<file path="config.mk">
export PLATFORM = asap7
export DESIGN_NAME = param_fifo
export DESIGN_NICKNAME = d
export VERILOG_FILES = /design/src/rtl/fifo_pkg.sv /design/src/rtl/fifo_mem.sv /design/src/rtl/param_fifo.sv
export SDC_FILE = /design/constraint.sdc
export NUM_CORES = 1
export LEC_CHECK = 0
export BUFFER_PORTS_ARGS = -buffer_cell BUFx2_ASAP7_75t_R
export CAP_MARGIN = 40
export CORE_MARGIN = 1.2
export CORE_UTILIZATION = 35
export CORNER = WC
export CTS_BUF_LIST = BUFx8_ASAP7_75t_R
export CTS_CLUSTER_SIZE = 16
export DETAILED_ROUTE_END_ITERATION = 12
export PLACE_DENSITY = 0.56
export SYNTH_ARGS = -nofsm -noshare
export SYNTH_HDL_FRONTEND = slang
export SYNTH_SLANG_ARGS = --single-unit
</file>
<file path="constraint.sdc">
# times in ps, capacitances in fF
create_clock -name clk -period 530 [get_ports clk]
set_input_delay 106 -clock clk [delete_from_list [all_inputs] [get_ports clk]]
set_output_delay 106 -clock clk [all_outputs]
set_load 1 [all_outputs]
</file>
<file path="src/rtl/fifo_pkg.sv">
// Shared FIFO constants and status bundle.
// Build with FIFO_FWFT_EN defined for first-word-fall-through reads.
package fifo_pkg;

  localparam int DEF_WIDTH = 16;
  localparam int DEF_DEPTH = 8;

  typedef struct packed {
    logic full;
    logic empty;
    logic almostfull;
    logic almostempty;
    logic overflow;
  } fifo_status_t;

endpackage

</file>
<file path="src/rtl/fifo_mem.sv">
// FIFO storage: one synchronous write port,
// one asynchronous read port, no reset on the array.
module fifo_mem #(
  parameter int WIDTH = 16,
  parameter int DEPTH = 8,
  parameter int AW    = $clog2(DEPTH)
) (
  input  logic             clk,
  input  logic             we,
  input  logic [AW-1:0]    waddr,
  input  logic [WIDTH-1:0] wdata,
  input  logic [AW-1:0]    raddr,
  output logic [WIDTH-1:0] rdata
);

  logic [WIDTH-1:0] mem [DEPTH];

  always_ff @(posedge clk) begin
    if (we) mem[waddr] <= wdata;
  end

  assign rdata = mem[raddr];

endmodule

</file>
<file path="src/rtl/param_fifo.sv">
// Parameterised synchronous FIFO with status flags.
// FIFO_FWFT_EN selects first-word-fall-through output.
module param_fifo
  import fifo_pkg::*;
#(
  parameter int FIFO_WIDTH = DEF_WIDTH,
  parameter int FIFO_DEPTH = DEF_DEPTH,
  parameter int AF_THRESH  = FIFO_DEPTH - 1,
  parameter int AE_THRESH  = 1
) (
  input  logic                        clk,
  input  logic                        rst_n,
  input  logic [FIFO_WIDTH-1:0]       data_in,
  input  logic                        wr_en,
  input  logic                        rd_en,
  input  logic                        flush,
  output logic [FIFO_WIDTH-1:0]       data_out,
  output logic                        wr_ack,
  output logic                        overflow,
  output logic                        underflow,
  output logic                        full,
  output logic                        empty,
  output logic                        almostfull,
  output logic                        almostempty,
  output logic [$clog2(FIFO_DEPTH):0] count
);

  localparam int AW = $clog2(FIFO_DEPTH);
  localparam int CW = AW + 1;
  localparam logic [CW-1:0] DEPTH_C = CW'(FIFO_DEPTH);
  localparam logic [CW-1:0] AF_C    = CW'(AF_THRESH);
  localparam logic [CW-1:0] AE_C    = CW'(AE_THRESH);

  logic [AW-1:0]         wr_ptr, rd_ptr;
  logic [CW-1:0]         cnt_q;
  logic [FIFO_WIDTH-1:0] head;
  logic                  wr_ok, rd_ok;
  logic                  ack_q, ovf_q, udf_q;
  fifo_status_t          st;

  always_comb begin
    st             = '0;
    st.full        = (cnt_q == DEPTH_C);
    st.empty       = (cnt_q == '0);
    st.almostfull  = (cnt_q >= AF_C) && !st.full;
    st.almostempty = (cnt_q <= AE_C) && !st.empty;
    st.overflow    = ovf_q;
  end

  // Flush wins over both requests; full/empty gate each side independently.
  assign wr_ok = wr_en && !st.full && !flush;
  assign rd_ok = rd_en && !st.empty && !flush;

  fifo_mem #(
    .WIDTH (FIFO_WIDTH),
    .DEPTH (FIFO_DEPTH),
    .AW    (AW)
  ) u_mem (
    .clk   (clk),
    .we    (wr_ok),
    .waddr (wr_ptr),
    .wdata (data_in),
    .raddr (rd_ptr),
    .rdata (head)
  );

  always_ff @(posedge clk or negedge rst_n) begin
    if (!rst_n) begin
      wr_ptr <= '0;
      rd_ptr <= '0;
      cnt_q  <= '0;
      ack_q  <= 1'b0;
      ovf_q  <= 1'b0;
      udf_q  <= 1'b0;
    end else if (flush) begin
      wr_ptr <= '0;
      rd_ptr <= '0;
      cnt_q  <= '0;
      ack_q  <= 1'b0;
      ovf_q  <= 1'b0;
      udf_q  <= 1'b0;
    end else begin
      ack_q <= wr_ok;
      ovf_q <= wr_en && st.full;
      udf_q <= rd_en && st.empty;
      if (wr_ok) wr_ptr <= wr_ptr + AW'(1);
      if (rd_ok) rd_ptr <= rd_ptr + AW'(1);
      unique case (1'b1)
        wr_ok && !rd_ok: cnt_q <= cnt_q + CW'(1);
        rd_ok && !wr_ok: cnt_q <= cnt_q - CW'(1);
        default:         cnt_q <= cnt_q;
      endcase
    end
  end

`ifdef FIFO_FWFT_EN
  assign data_out = st.empty ? '0 : head;
`else
  logic [FIFO_WIDTH-1:0] dout_q;

  always_ff @(posedge clk or negedge rst_n) begin
    if (!rst_n)     dout_q <= '0;
    else if (rd_ok) dout_q <= head;
  end

  assign data_out = dout_q;
`endif

  assign wr_ack      = ack_q;
  assign overflow    = st.overflow;
  assign underflow   = udf_q;
  assign full        = st.full;
  assign empty       = st.empty;
  assign almostfull  = st.almostfull;
  assign almostempty = st.almostempty;
  assign count       = cnt_q;

endmodule

</file>
Yosys cells after proc, flatten, opt, wreduce, memory -nomap -nowiden:

Memories as Yosys holds them, arrays and structs flattened. A register that Yosys moved wholly into a read port is not among the register bits.
Index checks and enable logic that the tools add are counted.

* memory bits (writable): 128
* logic and storage cells: 45
* memories: 1
* bits in latches: 0
* register bits after elaboration: 13
* bits in read-only memories: 0
* output and inout port bits: 27

* magnitude comparators: 2
* eq/ne operators: 1
* $add $sub $neg: 4
* multiplexer cells: 11
* div/mod/pow operators: 0
* $mul: 0
* bitwise operators: 0
* reductions and logical operators: 20
* shift operators: 0

Memories
* u_mem.mem: words 8, bits a word 16, read ports 1, clocked after memory_dff 1, wr ports 1, RTL line fifo_mem.sv:16 `logic [WIDTH-1:0] mem [DEPTH];`

Operators by type and width (count)
* 2-to-1 mux 3 bit: 4
* logical AND 1 bit: 10
* one-hot mux 4 bit (2 select lines): 1
* adder 3 x 1 -> 3 bit (second input constant): 2
* logical NOT 1 bit: 6
* 2-to-1 mux 1 bit: 5
* adder 4 x 1 -> 4 bit (second input constant): 1
* equality test 4 bit (second input constant): 1
* greater-or-equal comparator 4 x 3 -> 1 bit (second input constant): 1
* <= comparator 4 x 1 -> 1 bit (second input constant): 1
* logical NOT 4 bit: 1
* 2-to-1 mux 4 bit: 1
* nonzero test 2 bit: 2
* subtractor 4 x 1 -> 4 bit (second input constant): 1
* nonzero test 3 bit: 1

Longest topological paths before layout:

Gate-level depths: netlist (run 1).

* depth after elaboration: 8
* mapped depth: 10
* depth with buffers taken out: 6

Cells and area by module:

A second synthesis (run 1) with hierarchy kept.

* cell total of the unflattened synthesis: 816
* area total of the unflattened synthesis: 106.944 um2

By module, submodules not included
* fifo_mem: cells each 652, area each 84.156 um2, times used 1
* param_fifo: cells each 164, area each 22.789 um2, times used 1

Worst setup path after synthesis (run 1):

No wires, ideal clock.

* path kind: flip-flop to flip-flop
* start: reg cnt_q[1], in the netlist count[1]
* end: mem u_mem.mem[6][10]
* clock period less this slack: 471.5 ps
* slack: 58.5 ps
* library setup time: 28.2 ps
* cell stages (with the launch flop): 10
* required time: 501.8 ps
* path buffers: 3
* data arrival time: 443.3 ps
* cell sequence: DFFASRHQNx1 > INVx4 > OR4x2 > INVx3 > BUFx12f > OR5x1 > BUFx6f > BUFx12f > NAND2x2 > OA21x2

* word-level cells in the longest chain between the ends: 6

Ends and longest elaborated chain
* from (decl): RTL line param_fifo.sv:35 `logic [CW-1:0] cnt_q;`
* from (signal assigned): RTL line param_fifo.sv:89 `wr_ok && !rd_ok: cnt_q <= cnt_q + CW'(1);`
* from (signal assigned): RTL line param_fifo.sv:90 `rd_ok && !wr_ok: cnt_q <= cnt_q - CW'(1);`
* from (signal assigned): RTL line param_fifo.sv:91 `default: cnt_q <= cnt_q;`
* equality test 4 bit: RTL line param_fifo.sv:43 `st.full = (cnt_q == DEPTH_C);`
* via full: RTL line param_fifo.sv:21 `output logic full,`
* logical NOT 1 bit: RTL line param_fifo.sv:51 `assign wr_ok = wr_en && !st.full && !flush;`
* logical AND 1 bit (2 in a row): RTL line param_fifo.sv:51
* 2-to-1 mux 1 bit: RTL line fifo_mem.sv:19 `if (we) mem[waddr] <= wdata;`
* 2-to-1 mux 1 bit (not written as such): RTL line fifo_mem.sv:19
* to (decl): RTL line fifo_mem.sv:16

The timed path passes the listed nets, and every way through them passes these cells.

Worst setup path in the final report (run 1):

* start: reg cnt_q[0], in the netlist count[0]
* end: out full

* word-level cells in the longest chain between the ends: 1

Ends and longest elaborated chain (RTL line)
* equality test 4 bit: param_fifo.sv:43
* to (decl): param_fifo.sv:21

Every way passes these cells.

==> results of run 1 <==
-- sequential cells by signal, indices dropped and copies added, names as in the netlist --
register and flops:
u_mem.mem 128, data_out 16, wr_ptr 3, underflow 1
rd_ptr 3, overflow 1, wr_ack 1, count 4
-- power breakdown --
group | switching, mW | total [mW] | internal (mW)
Clock | 0.103 | 0.204 | 0.102
Sequential | 0.0303 | 0.374 | 0.343
Combinational | 0.100 | 0.241 | 0.140
Total | 0.233 | 0.819 | 0.585
-- cells by family (layout without fill, tap and decap cells) --
kind of cell           count (synthesis)  in the layout  share of synthesized area, %
AND/OR/NAND/NOR                      285            285                          23.8
XOR/XNOR                               2              2                         0.294
other                                  1             29                        0.0402
buffers and inverters                162            212                          9.80
AO/OA/AOI/OAI                        228            228                          21.7
flip-flops                           157            157                          44.4
-- final cells by class --
type	count	area (um2)	share of cell area [%]
Multi-Input combinational cell	515	49.9	42.0
Sequential cell	157	48.3	40.7
Timing Repair Buffer	83	6.82	5.74
Inverter	98	4.53	3.82
Tap cell	128	3.73	3.14
Clock buffer	19	3.32	2.80
Tie cell	29	1.27	1.07
Clock inverter	12	0.904	0.761
-- metal layers --
layer	part of all wire (%)	routed length [um]	track usage (%)	vias to the layer above
M4	6.5	143	1.99	26
M5	1.3	28	1.24	0
M7	0	0	0	-
M2	47	1040	16.9	4009
M3	45	994	12.4	288
M6	0	0	0	0
M1	-	-	-	2857
-- synthesized netlist by cell type --
cell / number
AO221x1: 2
OR5x1: 8
INVx2: 1
INVx1: 92
NAND2x1: 154
NOR2x1: 18
OA211x2: 65
TIEHIx1: 1
AO21x2: 1
INVx4: 1
INVx3: 3
OA21x2: 102
DFFHQNx1: 128
AO32x1: 2
OAI21x1: 2
BUFx6f: 7
NOR3x1: 1
DFFASRHQNx1: 29
OAI22x1: 1
AND3x1: 25
BUFx2: 39
AND5x1: 1
NAND2x2: 10
AND2x2: 23
BUFx12f: 4
OR2x2: 3
AO21x1: 53
AND4x1: 4
INVx8: 1
OR3x1: 37
XNOR2x2: 2
OR4x2: 1
BUFx3: 14
-- worst paths after layout --
kind	start	endpoint	slack [ps]	depth (start not counted)
worst min register to register	u_mem.mem[7][5]$_DFFE_PP_	u_mem.mem[7][5]$_DFFE_PP_	98	2
worst max-delay path	count[0]$_DFFE_PN0P_	full	29	5
worst min-delay path	rd_en	underflow$_DFF_PN0_	42	2
min in group asynchronous	rst_n	data_out[5]$_DFFE_PN0P_	53	1
worst max register to register	count[0]$_DFFE_PN0P_	u_mem.mem[3][11]$_DFFE_PP_	37	8
max in group asynchronous	rst_n	data_out[7]$_DFFE_PN0P_	425	1
-- what timing repair did --
item / in CTS / in global routing
setup buffers: 0 / 1
setup endpoints to repair: 0 / 1
gates resized for setup: 0 / 0
-- stage by stage --
step | cells | setup WS (ps) | hold WS [ps] | cell area (um2)
CTS | 1040 | 2.14 | 39.8 | 119
global placement | 1009 | 32.9 | 97.1 | 114
floorplan | 863 | 58.5 | 77.8 | 110
detailed placement | 1009 | 32.1 | 97.3 | 114
global route | 1041 | 13.1 | 38.6 | 119
finish | 1041 | 28.5 | 42.2 | 119
-- critical path, cell delays in order, from the launching register on --
cell	delay, ps
DFFASRHQNx1	93
BUFx6f	37
INVx8	12
OR4x2	85
INVx3	37
BUFx2	40
==> impl_metrics.ini, run 1 <==
[timing]
max_freq_mhz = 1990
rsz0062_at_grt = no
worst_clock_skew_ps = 5.73
fin_crit_ps = 501
slew_violations = 0
fin_tns_setup_ps = 0
worst_pin_slew_ps = 216
relSlewSlack_pct = 32.6
setup_viol = 0
post-route-period-util_pct = 94.6
hold_viol = 0

[final_layout]
antenna-diode-count = 0
area_growth_pct = 9.06
fillCellCount = 1524
drive_above_1_share_pct = 35.7
nNetsFinal = 922
layout_common_cells = NAND2x1 (154), DFFHQNx1 (128), OA21x2 (102)
final_core_util_pct = 39.2
final_common_cell = NAND2x1

[placed_design]
io_buffers = 47
place.gp.congestion = 0.529
dpl.hpwl_um = 1440

[synth]
syn_area_um2 = 109
ys.warnings.count = 1
seq_area_frac_synth_pct = 44.4
yosys.area.top_type = DFFHQNx1
synth.area.top_cells = DFFHQNx1 (34%), NAND2x1 (12%), DFFASRHQNx1 (10%), OA21x2 (9.6%), OA211x2 (7.0%)
avgSynthCellArea_um2 = 0.130
synth_cell_type_count = 33
synthCells = 835
yosysTopAreaCellShare_pct = 34.3
yosys_register_bits = 157

[critical_path]
worstSetupPathType = reg2out
critPathMaxFanout = 14
required_ps = 424
worstPathArrival_ps = 395
critPathCaptureType = output port
start_kind = register

[floorplanning]
std_cell_rows = 64
die_w_um = 20.0
initial_core_util_pct = 35.9
io_pins = 48
core_area_um2 = 303
dieArea_um2 = 402
fp.dieH_um = 20.0

[route]
wire_per_inst_um = 2.12
drt-pass1-iter-count = 2
first_iter_violations = 149
vias = 7180
wl_um = 2200
drc_errors = 0
ant_nets = 0
viasPerCell = 6.90

[global_routing]
grt_max_degree = 35
grt.total_usage_pct = 6.67
grt_pass1_vias = 6376
grt_pass1_wl_um = 3420
gr-total-overflow = 0

[clock_network]
numClockSinks = 157
cts_buffer_depth = 2
cts_buffers = 17
clock_latency_ps = 91
clock-root-buffer = BUFx8
cts_tree = done
path_clk_slew_ps = 24
htreeDepth = 4
cts_hold_repair.buffers = 0

[run]
maxCapViolations = 0

[power]
worst_ir_drop_vdd_uv = 1960
p_per_area_nw_per_um2 = 6900
power.total_mw = 0.819
p_leak_nw = 1370

[worst_hold_path]
min_path_type = in2reg

[outcome]
status = finished, final reports clean
Power figures use the tool's default switching activity.
==> inputs of run 2 (changes only) <==
--- a/config.mk
+++ b/config.mk
@@ -13,6 +13,7 @@
 export CTS_BUF_LIST = BUFx8_ASAP7_75t_R
 export CTS_CLUSTER_SIZE = 16
 export DETAILED_ROUTE_END_ITERATION = 12
+export GPL_TIMING_DRIVEN = 0
 export PLACE_DENSITY = 0.56
 export SYNTH_ARGS = -nofsm -noshare
 export SYNTH_HDL_FRONTEND = slang
==> run 2 against run 1 <==
  * Hold slack got worse by 4.8 ps
  * Count of clock-buffer cells in the layout fell by 1
  * Maximum frequency fell by 2.7%
  * Non-clock buffer count rose by 31
  * Clock skew rose by 0.74 ps
  * Combinational power rose by 3%
  * Design area rose by 2.7%
  * Routed wire length rose by 13%
  * Setup slack got worse by 14 ps
==> impl_metrics.ini, run 2 (synthesized netlist as in run 1, its figures left out) <==
[critical_path]
worstReg2RegEnd = rd_ptr[2]$_DFFE_PN0P_
startpoint = count[0]$_DFFE_PN0P_
start_kind = register
r2r_cells = 8
required_ps = 424
worstPathArrival_ps = 409
worstSetupPathType = reg2out
r2r-start = count[1]$_DFFE_PN0P_
critPathMaxFanout = 10
critPathCaptureType = output port
r2r_setup_slack_ps = 41

[global_routing]
gr-total-overflow = 0
grt.total_usage_pct = 7.50
grt_max_degree = 30
grt_pass1_vias = 6599
grt_pass1_wl_um = 3740

[power]
p_per_area_nw_per_um2 = 6810
swShare_pct = 29.5
worst_ir_drop_vdd_uv = 1890
pwr-share-seq_pct = 45.0
p_clk_share_pct = 25.1
p_leak_nw = 1460
p_comb_share_pct = 30.0
p_switching_mw = 0.245
p_int_mw = 0.585

[placed_design]
place.gp.congestion = 0.559
io_buffers = 46
place_area_um2 = 117
dpl.hpwl_um = 1780
dp_slack_ps = 14.7

[clock_network]
clock_latency_ps = 91
htreeDepth = 4
cts_buffers = 17
path_clk_slew_ps = 26
numClockSinks = 157
cts_tree = done
ctsResizeCount = 0
clock-root-buffer = BUFx8
cts_buffer_depth = 2
cts_hold_repair.buffers = 0

[run]
maxCapViolations = 0

[route]
viasPerCell = 6.98
wire_per_inst_um = 2.32
drc_errors = 0
first_iter_violations = 200
wl_um = 2490
ant_nets = 0
vias = 7492
drt-pass1-iter-count = 4

[timing]
slew_violations = 0
relSlewSlack_pct = 33.8
hold_viol = 0
max_freq_mhz = 1940
post-route-period-util_pct = 97.2
setup_viol = 0
rsz0062_at_grt = no
fin_tns_setup_ps = 0
fin_ws_ps = 14.8
fin_crit_ps = 515
worst_clock_skew_ps = 6.47
worst_pin_slew_ps = 212

[floorplanning]
die_w_um = 20.0
core_area_um2 = 303
dieArea_um2 = 402
std_cell_rows = 64
fp.dieH_um = 20.0
initial_core_util_pct = 35.9
io_pins = 48

[final_layout]
fin_area_um2 = 122
final_common_cell = NAND2x1
largest_reg_flops = 128
antenna-diode-count = 0
nNetsFinal = 953
fillCellCount = 1561
layout_common_cells = NAND2x1 (154), DFFHQNx1 (128), OA21x2 (102)
regMostFlops = u_mem.mem
drive_above_1_share_pct = 37.8
area_growth_pct = 12.1
seq_area_um2 = 48.3
multi_input_area_um2 = 49.9

[worst_hold_path]
holdPathEnd = count[2]$_DFFE_PN0P_
hold_start = flush
hold_depth = 2
min_path_type = in2reg

[outcome]
status = finished, final reports clean
-- run 2: layer usage --
layer / part of all wire [%] / wire length [um] / global-route usage [%]
M6: 0 / 0 / 0
M7: 0 / 0 / 0
M2: 44 / 1100 / 18.3
M4: 6.5 / 161 / 1.78
M5: 1.2 / 29 / 1.26
M3: 48 / 1200 / 15.0
-- run 2: cell type report --
class,instances,share of cell area (%)
inverter,98,3.71
multi-input combinational,515,40.9
tap,128,3.06
tie,29,1.04
sequential,157,39.6
clock buffer,18,2.58
timing repair buffer,50,2.99
buffer,64,5.03
clock inverter,14,1.13
-- run 2: repair_timing --
item,4_1_cts,5_1_grt
setup buffers,2,2
setup endpoints to repair,1,1
pin swaps,0,1
-- run 2: per-stage QoR --
step | instances | hold WS (ps) | util (%) | power (mW)
final | 1073 | 37.4 | 40.3 | 0.831
after detailed placement | 1037 | 97.0 | 38.7 | 0.631
after global placement | 1037 | 97.4 | 38.7 | 0.630
after global routing | 1073 | 35.0 | 40.3 | 0.859
after floorplan | 863 | 77.8 | - | 0.579
after CTS | 1071 | 36.1 | 40.2 | 0.836
-- run 2: worst max path at each step --
stage / end / cells after the start
global route: full / 6
CTS: full / 6
floorplan: u_mem.mem[6][10]$_DFFE_PP_ / 9
detailed placement: u_mem.mem[3][11]$_DFFE_PP_ / 8
global placement: u_mem.mem[3][11]$_DFFE_PP_ / 8
finish: full / 6
-- run 2: worst max-delay path, stage by stage (launching register included) --
cell	delay, ps
DFFASRHQNx1	90
BUFx6f	40
INVx8	15
OR4x2	85
INVx3	28
BUFx12f	31
BUFx2	27
-- run 2: power groups by stage --
stage | Clock [mW] | Combinational [mW] | Sequential, mW
floorplan | 0 | 0.199 | 0.380
global placement | 0 | 0.247 | 0.383
detailed placement | 0 | 0.248 | 0.383
CTS | 0.211 | 0.251 | 0.374
global route | 0.219 | 0.263 | 0.376
finish | 0.208 | 0.249 | 0.374
==> inputs of run 3 (changes only) <==
--- a/config.mk
+++ b/config.mk
@@ -7,6 +7,7 @@
 export LEC_CHECK = 0
 export BUFFER_PORTS_ARGS = -buffer_cell BUFx2_ASAP7_75t_R
 export CAP_MARGIN = 40
+export CORE_ASPECT_RATIO = 0.7
 export CORE_MARGIN = 1.2
 export CORE_UTILIZATION = 35
 export CORNER = WC
==> constraint.sdc (replaced) <==
# times in ps, capacitances in fF
create_clock -name clk -period 630 [get_ports clk]
set_input_delay 126 -clock clk [delete_from_list [all_inputs] [get_ports clk]]
set_output_delay 126 -clock clk [all_outputs]
set_load 1 [all_outputs]
==> run 3 against run 2 <==
  * Count of clock-buffer cells in the layout increased by 4
  * Combinational power decreased by 15%
  * Flip-flop and latch count unchanged
  * Register-to-register slack improved by 71 ps
  * Highest routed layer unchanged
  * Setup slack improved by 47 ps
  * Core utilization decreased by 0.72 points
  * Largest cell class unchanged
  * Critical endpoint unchanged
  * Design area decreased by 0.82%
  * Sequential power decreased by 16%
==> impl_metrics.ini, run 3 (synthesized netlist as in run 1, its figures left out) <==
[clock_network]
clock-root-buffer = BUFx8
cts_setup_buffers = 0
htreeDepth = 4
cts_tree = done
clock_latency_ps = 93
path_clk_slew_ps = 25
cts_buffers = 17
cts_buffer_depth = 2
numClockSinks = 157
cts_hold_repair.buffers = 0
ctsResizeCount = 0

[power]
worst_ir_drop_vdd_uv = 1660
power.total_mw = 0.705
swShare_pct = 28.5
p_clk_share_pct = 25.3
p_per_area_nw_per_um2 = 5820
p_switching_mw = 0.201
p_leak_nw = 1450
pwr-share-seq_pct = 44.7
p_comb_share_pct = 30.0
p_int_mw = 0.503

[final_layout]
fin_area_um2 = 121
final_core_util_pct = 39.5
regMostFlops = u_mem.mem
fillCellCount = 1560
final_common_cell = NAND2x1
largest_reg_flops = 128
multi_input_area_um2 = 49.9
drive_above_1_share_pct = 37.4
layout_common_cells = NAND2x1 (154), DFFHQNx1 (128), OA21x2 (102)
seq_area_um2 = 48.3
area_growth_pct = 11.1
fin_cells = 1048
antenna-diode-count = 0
nNetsFinal = 949

[global_routing]
gr-usage-m2_pct = 21.4
grt.total_usage_pct = 7.88
busiest_layer = M2
gr-total-overflow = 0
grt_pass1_vias = 6593
grt_util_m3_pct = 13.1
grt_max_degree = 30
grtUsagem4_pct = 2.64
grt_pass1_wl_um = 3840

[placed_design]
dp_slack_ps = 107
io_buffers = 46
dp_cells = 1017
place.gp.congestion = 0.561
place_area_um2 = 117
dpl.hpwl_um = 1840

[route]
viasPerCell = 7.27
wl_m4_um = 271
vias = 7624
drt-pass1-iter-count = 4
wl_m2_um = 1210
wl_m3_um = 1090
first_iter_violations = 194
drc_errors = 0
ant_nets = 0
wl_um = 2620
wire_per_inst_um = 2.50

[floorplanning]
fp.dieH_um = 17.2
std_cell_rows = 54
core_area_um2 = 306
io_pins = 48
die_w_um = 23.5
dieArea_um2 = 403
initial_core_util_pct = 35.6

[timing]
post-route-period-util_pct = 90.1
hold_viol = 0
fin_hold_ws_ps = 58.2
slew_violations = 0
worst_pin_slew_ps = 217
fin_tns_setup_ps = 0
fin_crit_ps = 568
worst_clock_skew_ps = 6.04
relSlewSlack_pct = 32.0
setup_viol = 0
fin_ws_ps = 62.2
max_freq_mhz = 1760
rsz0062_at_grt = no

[critical_path]
critPathMaxFanout = 10
cp_slowest_stage_delay_ps = 132
critPathCaptureType = output port
start_kind = register
crit_path_top_delay_cell = DFFASRHQNx1
crit_chain = INVx4 > OR4x2 > INVx3 > BUFx12f > BUFx2
worstPathArrival_ps = 442
required_ps = 504
worstSetupPathType = reg2out

[run]
maxCapViolations = 0

[worst_hold_path]
min_path_type = in2reg

[outcome]
status = finished, final reports clean
-- run 3: changes by cell type in the layout (fill, tap and decap cells not counted) --
cell,change
CKINVDCx5p33,-1
INVx2,+3
BUFx2,-4
INVx5,-3
INVx6,-2
INVx3,-2
BUFx8,+4
-- run 3: routing by layer --
metal / vias to the layer above / share of wire, %
M4: 56 / 10
M5: 0 / 1.9
M1: 2911 / -
M7: - / 0
M2: 4282 / 46
M6: 0 / 0
M3: 375 / 41
-- run 3: final timing paths --
kind | from | cells past startpoint | slack (ps) | end
worst max-delay path | count[1]$_DFFE_PN0P_ | 5 | 62 | full
worst min-delay path | flush | 2 | 58 | count[2]$_DFFE_PN0P_
worst max register to register | count[1]$_DFFE_PN0P_ | 8 | 111 | u_mem.mem[3][11]$_DFFE_PP_
worst min register to register | u_mem.mem[2][14]$_DFFE_PP_ | 2 | 98 | u_mem.mem[2][14]$_DFFE_PP_
max in group asynchronous | rst_n | 1 | 505 | data_out[11]$_DFFE_PN0P_
min in group asynchronous | rst_n | 1 | 70 | data_out[4]$_DFFE_PN0P_
-- run 3: final cells by class --
| cell class | instances | share of cell area [%] |
|---|---|---|
| well taps | 108 | 2.60 |
| clock inverters | 9 | 0.458 |
| tie cells | 29 | 1.05 |
| inverters | 98 | 3.75 |
| plain buffers | 64 | 5.07 |
| multi-input cells | 515 | 41.2 |
| flip-flops and latches | 157 | 39.9 |
| repair buffers | 46 | 2.77 |
| clock buffers | 22 | 3.18 |
-- run 3: power groups by stage --
stage / logic (mW) / clock network, mW / registers, mW
2_1_floorplan: 0.167 / 0 / 0.320
3_3_place_gp: 0.211 / 0 / 0.322
3_5_place_dp: 0.212 / 0 / 0.322
4_1_cts: 0.213 / 0.180 / 0.316
5_1_grt: 0.224 / 0.188 / 0.318
6_report: 0.211 / 0.178 / 0.315
-- run 3: critical path: cells and delay by family, from the launching register on --
kind	cells	cell delay, ps
buf+inv	4	122
flops	1	132
simple gates	1	92
